===== src/rtl/led_pwm_fader.sv =====
// Multi-channel LED PWM generator with per-channel linear duty fades.
// PWM ticks come from an external divided clock; fades advance one step per PWM period.
module led_pwm_fader #(
    parameter int WIDTH    = 8,
    parameter int CHANNELS = 3
) (
    input  logic                                                 clk_in,
    input  logic                                                 reset,
    input  logic                                                 tick_in,
    input  logic                                                 enable,
    input  logic                                                 cmd_valid,
    output logic                                                 cmd_ready,
    input  logic [((CHANNELS > 1) ? $clog2(CHANNELS) : 1)-1:0]   cmd_channel,
    input  logic [WIDTH-1:0]                                     cmd_target,
    input  logic [WIDTH-1:0]                                     cmd_step,
    output logic [CHANNELS-1:0]                                  pwm_out,
    output logic [CHANNELS-1:0]                                  busy,
    output logic                                                 period_strobe
);

    localparam int               CH_W     = (CHANNELS > 1) ? $clog2(CHANNELS) : 1;
    localparam logic [WIDTH-1:0] CNT_LAST = WIDTH'((2 ** WIDTH) - 2);
    localparam logic [CH_W:0]    CH_LIMIT = (CH_W + 1)'(CHANNELS);

    typedef enum logic [1:0] {
        IDLE,
        FADE_UP,
        FADE_DOWN
    } fade_state_t;

    function automatic logic [WIDTH-1:0] sat_step_up(input logic [WIDTH-1:0] duty,
                                                     input logic [WIDTH-1:0] step,
                                                     input logic [WIDTH-1:0] target);
        logic [WIDTH:0] sum;
        sum = {1'b0, duty} + {1'b0, step};
        if (sum >= {1'b0, target}) begin
            sat_step_up = target;
        end else begin
            sat_step_up = sum[WIDTH-1:0];
        end
    endfunction

    function automatic logic [WIDTH-1:0] sat_step_down(input logic [WIDTH-1:0] duty,
                                                       input logic [WIDTH-1:0] step,
                                                       input logic [WIDTH-1:0] target);
        logic signed [WIDTH+1:0] diff;
        diff = $signed({2'b00, duty}) - $signed({2'b00, step});
        if (diff <= $signed({2'b00, target})) begin
            sat_step_down = target;
        end else begin
            sat_step_down = diff[WIDTH-1:0];
        end
    endfunction

    // ---- stage p0..p2: tick synchroniser and edge detect ----
    logic sync_p0, sync_p1, sync_p2;
    logic vld_p2;

    always_ff @(posedge clk_in or negedge reset) begin
        if (!reset) begin
            sync_p0 <= 1'b0;
            sync_p1 <= 1'b0;
            sync_p2 <= 1'b0;
        end else begin
            sync_p0 <= tick_in;
            sync_p1 <= sync_p0;
            sync_p2 <= sync_p1;
        end
    end

    // Either polarity of change on the divided clock counts as one tick.
    assign vld_p2 = sync_p1 ^ sync_p2;

    // ---- period counter, wrap strobe and command handshake ----
    logic [WIDTH-1:0] pwm_cnt;
    logic             cnt_adv;
    logic             wrap_p2;

    assign cnt_adv = enable & vld_p2;
    assign wrap_p2 = cnt_adv & (pwm_cnt == CNT_LAST);

    always_ff @(posedge clk_in or negedge reset) begin
        if (!reset) begin
            pwm_cnt       <= '0;
            period_strobe <= 1'b0;
            cmd_ready     <= 1'b0;
        end else begin
            if (wrap_p2) begin
                pwm_cnt <= '0;
            end else if (cnt_adv) begin
                pwm_cnt <= pwm_cnt + WIDTH'(1);
            end
            period_strobe <= wrap_p2;
            // Ready drops in the strobe cycle so fade updates never meet a command.
            cmd_ready     <= ~wrap_p2;
        end
    end

    // ---- per-channel fade FSMs ----
    fade_state_t      state_q  [CHANNELS];
    fade_state_t      state_d  [CHANNELS];
    logic [WIDTH-1:0] duty_q   [CHANNELS];
    logic [WIDTH-1:0] duty_d   [CHANNELS];
    logic [WIDTH-1:0] target_q [CHANNELS];
    logic [WIDTH-1:0] target_d [CHANNELS];
    logic [WIDTH-1:0] step_q   [CHANNELS];
    logic [WIDTH-1:0] step_d   [CHANNELS];
    logic             cmd_accept;
    logic             fade_tick;

    // Out-of-range channel commands complete the handshake but touch nothing.
    assign cmd_accept = cmd_valid & cmd_ready & ({1'b0, cmd_channel} < CH_LIMIT);
    assign fade_tick  = period_strobe & enable;

    always_comb begin
        for (int i = 0; i < CHANNELS; i++) begin
            state_d[i]  = state_q[i];
            duty_d[i]   = duty_q[i];
            target_d[i] = target_q[i];
            step_d[i]   = step_q[i];
            if (cmd_accept && (cmd_channel == CH_W'(i))) begin
                target_d[i] = cmd_target;
                step_d[i]   = cmd_step;
                if (cmd_step == '0) begin
                    duty_d[i]  = cmd_target;
                    state_d[i] = IDLE;
                end else if (cmd_target > duty_q[i]) begin
                    state_d[i] = FADE_UP;
                end else if (cmd_target < duty_q[i]) begin
                    state_d[i] = FADE_DOWN;
                end else begin
                    state_d[i] = IDLE;
                end
            end else if (fade_tick) begin
                case (state_q[i])
                    FADE_UP: begin
                        duty_d[i] = sat_step_up(duty_q[i], step_q[i], target_q[i]);
                        if (duty_d[i] == target_q[i]) begin
                            state_d[i] = IDLE;
                        end
                    end
                    FADE_DOWN: begin
                        duty_d[i] = sat_step_down(duty_q[i], step_q[i], target_q[i]);
                        if (duty_d[i] == target_q[i]) begin
                            state_d[i] = IDLE;
                        end
                    end
                    default: begin
                        state_d[i] = IDLE;
                    end
                endcase
            end
        end
    end

    always_ff @(posedge clk_in or negedge reset) begin
        if (!reset) begin
            for (int i = 0; i < CHANNELS; i++) begin
                state_q[i]  <= IDLE;
                duty_q[i]   <= '0;
                target_q[i] <= '0;
                step_q[i]   <= '0;
            end
        end else begin
            for (int i = 0; i < CHANNELS; i++) begin
                state_q[i]  <= state_d[i];
                duty_q[i]   <= duty_d[i];
                target_q[i] <= target_d[i];
                step_q[i]   <= step_d[i];
            end
        end
    end

    always_comb begin
        busy = '0;
        for (int i = 0; i < CHANNELS; i++) begin
            busy[i] = (state_q[i] != IDLE);
        end
    end

    // ---- output stage: registered PWM compare ----
    logic [CHANNELS-1:0] pwm_d;

    always_comb begin
        pwm_d = '0;
        for (int i = 0; i < CHANNELS; i++) begin
            pwm_d[i] = enable & (pwm_cnt < duty_q[i]);
        end
    end

    always_ff @(posedge clk_in or negedge reset) begin
        if (!reset) begin
            pwm_out <= '0;
        end else begin
            pwm_out <= pwm_d;
        end
    end

endmodule

===== config.mk =====
export PLATFORM = asap7
export DESIGN_NAME = led_pwm_fader
export DESIGN_NICKNAME = d
export VERILOG_FILES = /design/src/rtl/led_pwm_fader.sv
export SDC_FILE = /design/constraint.sdc
export NUM_CORES = 1
export LEC_CHECK = 0
export CELL_PAD_IN_SITES_DETAIL_PLACEMENT = 0
export CELL_PAD_IN_SITES_GLOBAL_PLACEMENT = 1
export CORE_ASPECT_RATIO = 1.5
export CORE_MARGIN = 2
export CORE_UTILIZATION = 53
export CORNER = WC
export CTS_BUF_LIST = BUFx4_ASAP7_75t_R BUFx8_ASAP7_75t_R
export DETAILED_ROUTE_END_ITERATION = 10
export DONT_BUFFER_PORTS = 1
export PLACE_DENSITY_LB_ADDON = 0.1
export SETUP_SLACK_MARGIN = 40.0
export SYNTH_ARGS = -nofsm -noshare
export SYNTH_HDL_FRONTEND = slang
export SYNTH_SLANG_ARGS = --single-unit

===== constraint.sdc =====
# times in ps, capacitances in fF
create_clock -name clk_in -period 1145 [get_ports clk_in]
set_input_delay 114.5 -clock clk_in [delete_from_list [all_inputs] [get_ports clk_in]]
set_output_delay 114.5 -clock clk_in [all_outputs]
set_load 5 [all_outputs]

==> results by group, run 1 <==
Synthesis
  • Synth top area share: 26.7%
  • Synth area leader: DFFASRHQNx1
  • Simple-gate share of the synthesized area: 19.6%
  • Yosys cell types: 43
  • Top cells by area, synth: DFFASRHQNx1 27%, MAJx2 6.7%, XNOR2x2 6.6%, AO21x1 6.2%, AND2x2 5.6%
  • Post-Synthesis Cell Area: 133 sq um
  • FF+latch count, synth: 94
  • Main combinational cell family by area after synthesis: compound AO/OA/AOI/OAI gates
  • Cells after Synth: 1025
  • Yosys Warn Count: 1
  • Compound-Gate Fraction of Synth Area: 26.9%
  • Post-synthesis adder-cell area fraction: 8.67%
  • Avg Inst Size Synth: 0.130 sq um
  • Top_reg_cell synth: DFFASRHQNx1
  • Xor/xnor cell area share of the yosys netlist: 10.5%
  • Sequential fraction of the synthesis area: about a quarter
  • Ys async rst share: 100%

Worst setup path
  • Crit path max-delay cell type: DFFASRHQNx1
  • RR Startpoint: duty_q[2]
  • Critical path startpoint category: flop
  • Crit-path leading delay family: adder cells
  • Slowest cell delay on critical path: between 100 and 150 ps
  • Crit path buf inv count: 2
  • Critical path data arrival time: 1114 ps
  • CP max FO: 7
  • Top cell by count, worst path: MAJx2
  • Crit. End Element: flop
  • Critical-path cell list: INVx1 > AO22x1 > NAND2x1 > MAJx2 > MAJx2 > MAJx2 > MAJx2 > INVx1 > FAx1 > XNOR2x2 > AND2x2 > OA211x2 > AO32x1 > AO21x1 > AND2x2 > OR4x1 > NAND3x1
  • Critical path class: flop to flop
  • Worst setup path start: duty_q[2]
  • CP required: about 1200 ps

Timing
  • Final Max Slew Viols: 0
  • Upper clock frequency limit: 0.959 GHz
  • Setup TNS Final: 0 ps
  • Hold slack: 10.6 ps
  • Fin crit share: 91.1%
  • Worst slew margin: 26.0%
  • Final hold vios: 0
  • Worst slew pin tran: 237 ps
  • RSZ-0062 raised after global routing: false
  • Period minus WS final: 1043 ps
  • Setup Viol. Count Final: 0
  • Clock Skews: 9.09 ps

Power
  • Cell Int Power: 0.301 mW
  • Power per cell area: 3930 nW/um^2
  • Switching share of power: between 40% and 50%
  • Clock power frac: about 8.0%
  • Gate power share: 68.2%
  • Seq pwr share: 23.7%
  • Sw power: 0.243 mW
  • Peak supply drop: 0.00106 V
  • Leakage power: 1340 nW

Routing
  • Drt total wl: ~3.3 mm
  • Drt pass-1 iters: 4
  • Final ANT Viol Nets: 0
  • Routed length per instance: 2.67 um
  • Via density: 7.97
  • Initial DRC Count: approximately 230
  • Routed vias: 9698
  • Residual DRC: 0

Clock network
  • Clk slew on worst S/H paths: 48 ps
  • TritonCTS clock tree: done
  • H-tree Lvls: 3
  • Skew-Pair Late Insertion Delay: 101 ps
  • Num CTS Buffers: 9
  • Cts hold-fix bufs: 2
  • CTS Sinks: 94
  • CTS Root Cell: BUFx4
  • Post CTS Setup Buffer Count: 0
  • Max Buffers Root-to-Sink: 2

Global route
  • Wire length of the first global-routing pass: 4.84 mm
  • Grt ovf: 0
  • Number of global-route vias before repair: 8681
  • Total track usage: 9.72%
  • Pin count of the biggest net entering global routing: 95

Placement
  • Hpwl dp: 2.48 mm
  • IO buf count: 0
  • GP Congestion: 0.589

Die
  • Die area: roughly 400 sq um
  • I/O pin total: 31
  • Chip width: 17.0 um
  • Num rows: 71
  • Core ar.: 246 sq um
  • Die Y: 23.4 um
  • Initial core utilization: 54.2%

Layout
  • Ratio of cells with drive above 1 in the final layout: 36.1%
  • Fill cells: approximately 1400
  • Ant. Diodes: 0
  • Nets: around 1100
  • Layout area overhead: 3.96%
  • Fin util: between 50 and 60%

Min path
  • Hold_sp: cmd_target[5]
  • Class of the worst hold path: input pin to flop

Run
  • Max Cap Violations: 0

Run status
  • Status: completed
[path summary, 6_finish.rpt]
path	slack [ps]	cells past startpoint	end
setup / recovery	102	17	duty_q[0]
hold / removal	11	1	target_q[13]
setup reg to reg	102	17	duty_q[0]
hold reg to reg	67	1	sync_p1
max in group asynchronous	1034	1	duty_q[16]
min in group asynchronous	29	1	target_q[6]
[cells in the final DEF, fill, tap and decap left out, types with 13 or more instances in the layout]
cell type    instances
INVx1              110
AO21x1              94
DFFASRHQNx1         94
TIEHIx1             94
AND2x2              86
MAJx2               68
XNOR2x2             55
NAND2x1             53
OA211x2             39
AND3x1              37
NOR2x1              30
XOR2x2              30
OR3x1               29
AOI21x1             25
OR2x2               24
OA21x2              22
AO22x1              19
AO221x1             17
FAx1                13
[synth_stat cells, types with 2 or more instances]
| cell | instances |
|---|---|
| INVx1 | 110 |
| AO21x1 | 94 |
| DFFASRHQNx1 | 94 |
| AND2x2 | 86 |
| MAJx2 | 68 |
| BUFx2 | 62 |
| XNOR2x2 | 55 |
| NAND2x1 | 53 |
| OA211x2 | 39 |
| AND3x1 | 37 |
| NOR2x1 | 30 |
| XOR2x2 | 30 |
| OR3x1 | 29 |
| AOI21x1 | 25 |
| OR2x2 | 24 |
| OA21x2 | 22 |
| AO22x1 | 19 |
| AO221x1 | 17 |
| FAx1 | 13 |
| OAI21x1 | 12 |
| OA22x2 | 10 |
| AO32x1 | 9 |
| OR5x1 | 9 |
| AOI211x1 | 8 |
| OA222x2 | 8 |
| OR4x1 | 8 |
| OA31x2 | 7 |
| AND4x1 | 6 |
| AO211x2 | 6 |
| AOI221x1 | 5 |
| AOI22x1 | 4 |
| BUFx3 | 4 |
| AO31x2 | 3 |
| BUFx6f | 3 |
| NAND3x1 | 3 |
| OAI22x1 | 3 |
| NOR3x1 | 2 |
| OA221x2 | 2 |
| XNOR2x1 | 2 |
[worst reg2reg max path, delay by kind of cell, from the launching register on]
family / cells / stage delay (ps)
flip-flops: 1 / 135
adder cells (fa/ha/maj): 5 / 280
AO/OA/AOI/OAI: 4 / 245
AND/OR/NAND/NOR: 5 / 195
XOR/XNOR: 1 / 79
buffers and inverters: 2 / 84
[cells by family (layout without fill, tap and decap cells)]
logic type,count (synthesis),count (layout)
compound gates,294,294
fa+ha+maj,81,81
xor+xnor,87,87
simple gates,289,289
buf+inv,179,136
other cells,1,94
flops,94,94
[power groups by stage]
stage	Sequential, mW	Combinational (mW)	Clock (mW)
2_1_floorplan	0.108	0.360	0
6_report	0.130	0.372	0.0439
5_1_grt	0.132	0.387	0.0463
4_1_cts	0.129	0.370	0.0441
3_3_place_gp	0.131	0.367	0
3_5_place_dp	0.131	0.368	0
[metal layers]
| layer | track usage (%) | routed length (um) | part of all wire [%] |
|---|---|---|---|
| M2 | 19.1 | 1050 | 32 |
| M3 | 22.7 | 1840 | 56 |
| M4 | 2.01 | 260 | 8.0 |
| M5 | 2.72 | 102 | 3.1 |
| M6 | 0 | 0 | 0 |
| M7 | 0 | 0 | 0 |
[final cells by class]
| cell class | instances | area, sq um | area share (%) |
|---|---|---|---|
| multi-input combinational | 751 | 87.7 | 63.2 |
| timing repair buffer | 10 | 0.831 | 0.599 |
| clock inverter | 5 | 0.423 | 0.305 |
| clock buffer | 11 | 1.12 | 0.809 |
| tie | 94 | 4.11 | 2.96 |
| sequential | 94 | 35.6 | 25.7 |
| inverter | 110 | 4.81 | 3.47 |
| tap | 142 | 4.14 | 2.98 |
[flip-flops by register name (all words and copies together), names as in the netlist]
name	cells
pwm_out	3
duty_q	24
state_q	6
target_q	24
sync_p2	1
sync_p0	1
sync_p1	1
period_strobe	1
step_q	24
pwm_cnt	8
cmd_ready	1
[metrics by stage]
stage	total power, mW	cell area [sq um]	setup slack (ps)	cells
after global placement	0.498	137	127	1198
after floorplan	0.467	138	166	1118
after CTS	0.544	139	104	1216
after global routing	0.565	139	65.8	1217
after detailed placement	0.499	137	108	1198
final	0.546	139	102	1217
No activity file was read; power rests on OpenSTA's default activity.
==> run 2, diff against run 1 <==
- ABC_AREA: unset -> 1
- CORE_UTILIZATION: 53 -> 52
==> results by group, run 2 <==
Clock network
  • Num CTS Buffers: 9
  • H-tree Lvls: 3
  • CTS Root Cell: BUFx4
  • CTS Sinks: 94
  • TritonCTS clock tree: done
  • Clk slew on worst S/H paths: 53 ps
  • Skew-Pair Late Insertion Delay: 107 ps
  • Max Buffers Root-to-Sink: 2

Die
  • Num rows: 75
  • Die area: 432 sq um
  • Initial core utilization: 53.0%
  • Die Y: 24.5 um
  • Chip width: 17.7 um
  • Core ar.: 274 sq um
  • I/O pin total: 31

Layout
  • Ant. Diodes: 0
  • Largest registers: duty_q x24, step_q x24, target_q x24
  • Layout area overhead: 6.78%
  • Commonest non-fill, non-tap cells in the layout: 196 x INVx1, 166 x NOR2x1, 117 x NAND2x1, 115 x AO21x1, 113 x AOI21x1
  • Fin cells: ~1500
  • Commonest non-fill, non-tap cell in the layout: INVx1
  • Nets: around 1400
  • Fin util: 56.6%
  • Ratio of cells with drive above 1 in the final layout: 20.2%

Power
  • Peak supply drop: 0.00150 V
  • Leakage power: 1370 nW
  • Power per cell area: ~5500 nW/um^2

Timing
  • Period minus WS final: 966 ps
  • Worst slew margin: 22.2%
  • RSZ-0062 raised after global routing: false
  • Fin crit share: 84.3%
  • Setup TNS Final: 0 ps
  • Final hold vios: 0
  • Upper clock frequency limit: slightly above 1 GHz
  • Setup Viol. Count Final: 0
  • Clock Skews: roughly 9.5 ps
  • Worst slew pin tran: 249 ps
  • Final Max Slew Viols: 0

Worst setup path
  • Critical path data arrival time: approximately 1000 ps
  • Top cell by count, worst path: AOI21x1
  • Crit path max-delay cell type: DFFASRHQNx1
  • Critical path startpoint category: flop
  • Crit. End Element: flop
  • Slowest cell delay on critical path: about 130 ps
  • Critical path class: flop to flop
  • Critical-path cell list: XOR2x2 > INVx1 > NOR2x1 > NAND3x1 > NAND2x1 > MAJx2 > MAJx2 > FAx1 > XNOR2x2 > AND2x2 > NAND2x1 > OAI21x1 > AOI21x1 > AOI21x1 > AOI21x1 > NAND2x1 > AOI21x1
  • CP max FO: 11
  • CP required: 1221 ps

Global route
  • Total track usage: 10.0%
  • Pin count of the biggest net entering global routing: 95
  • Number of global-route vias before repair: 9654
  • Wire length of the first global-routing pass: 5.33 mm
  • Grt ovf: 0

Placement
  • GP Congestion: approximately 0.6
  • DP Cell Count: 1457
  • Hpwl dp: between 2 and 3 mm
  • IO buf count: 0

Routing
  • Routed length per instance: between 2 and 2.5 um
  • Drt pass-1 iters: 4
  • Residual DRC: 0
  • Drt total wl: 3.63 mm
  • Final ANT Viol Nets: 0
  • Initial DRC Count: between 200 and 250
  • Via density: a little over 7
  • Routed vias: 10700

Synthesis
  • Ys async rst share: between 90% and 100%
  • Avg Inst Size Synth: ~0.12 sq um
  • Top cells by area, synth: DFFASRHQNx1 24%, NOR2x1 10%, AOI21x1 9.1%, NAND2x1 7.0%, AO21x1 6.9%
  • Count leader, synth: INVx1
  • Sequential fraction of the synthesis area: between 20% and 30%
  • FF+latch count, synth: 94
  • Cells after Synth: 1256
  • Yosys Warn Count: 1
  • Synth area leader: DFFASRHQNx1
  • Top post-synthesis cells by count: 196 x INVx1, 166 x NOR2x1, 117 x NAND2x1
  • Synth top area share: 24.5%
  • Yosys cell types: 45
  • Top_reg_cell synth: DFFASRHQNx1
  • Post-Synthesis Cell Area: 145 sq um

Min path
  • Class of the worst hold path: input pin to flop

Run status
  • Status: completed

Run
  • Max Cap Violations: 0
[run 2: changes by cell type after synthesis, moves of 29 or more]
cell | previous run | this run
MAJx2 | 68 | 24
NOR2x1 | 30 | 166
XNOR2x2 | 55 | 14
OAI21x1 | 12 | 77
INVx1 | 110 | 196
AOI21x1 | 25 | 113
OA211x2 | 39 | 10
NAND2x1 | 53 | 117
[run 2: power by group]
group	leakage [nW]	switching, mW	total (mW)	internal [mW]
logic	1110	0.388	0.660	0.271
clock network	31.2	0.0341	0.0496	0.0155
registers	227	0.0446	0.145	0.100
total	1370	0.466	0.855	0.387
[run 2: worst max-delay path: cells and delay by family (launching register included)]
family,cells,cell delay [ps]
AOI/OAI and AO/OA,5,211
xor gates and xnor gates,2,151
adders and majority gates,3,198
and+or+nand+nor,6,192
buffers and inverters,1,43
DFF,1,135
[run 2: metrics by stage]
step	hold WS [ps]	power [mW]	cell area, sq um	setup slack (ps)
after global placement	67.7	0.797	150	211
after detailed placement	72.1	0.799	150	197
after global routing	0.0720	0.891	155	145
final	9.79	0.855	155	179
after floorplan	67.2	0.735	150	290
after CTS	0.138	0.852	154	186
[run 2: layout make-up]
class | instances | area [sq um]
fill | 1653 | 119
clock inverter | 7 | 1.27
inverter | 216 | 9.83
sequential | 94 | 35.6
tie | 94 | 4.11
timing repair buffer | 35 | 3.03
clock buffer | 9 | 0.919
tap | 150 | 4.37
multi-input combinational | 899 | 96.2
[run 2: cell families after synthesis]
family          Yosys count  synth area share [%]
xor+xnor                 51                  5.64
compound gates          373                  27.8
fa+ha+maj                37                  3.99
other cells               1                0.0301
buf+inv                 262                  9.36
simple gates            438                  28.7
flops                    94                  24.5
[run 2: per-layer routing]
| layer | part of all wire, % | vias up | wire [um] | GRT usage (%) |
|---|---|---|---|---|
| M7 | 0 | - | 0 | 0 |
| M6 | 0 | 0 | 0 | 0 |
| M5 | 3.1 | 0 | 111 | 3.10 |
| M4 | 6.9 | 55 | 251 | 1.61 |
| M3 | 56 | 518 | 2040 | 23.2 |
| M2 | 34 | 6078 | 1230 | 20.2 |
| M1 | - | 4098 | - | - |
[run 2: repair_timing]
item	CTS	global route
setup endpoints to repair	0	0
setup buffers	0	0
endpoints found under the hold margin	111	32
hold buffers	17	13
[run 2: path summary, 6_finish.rpt]
check,depth (start not counted),from,to,slack [ps]
worst max-delay path,17,step_q[4],duty_q[0],179
worst min-delay path,1,cmd_target[5],target_q[21],10
max in group asynchronous,3,reset,target_q[17],975
worst min register to register,1,sync_p0,sync_p1,71
min in group asynchronous,2,reset,target_q[13],26
worst max register to register,17,step_q[4],duty_q[0],179
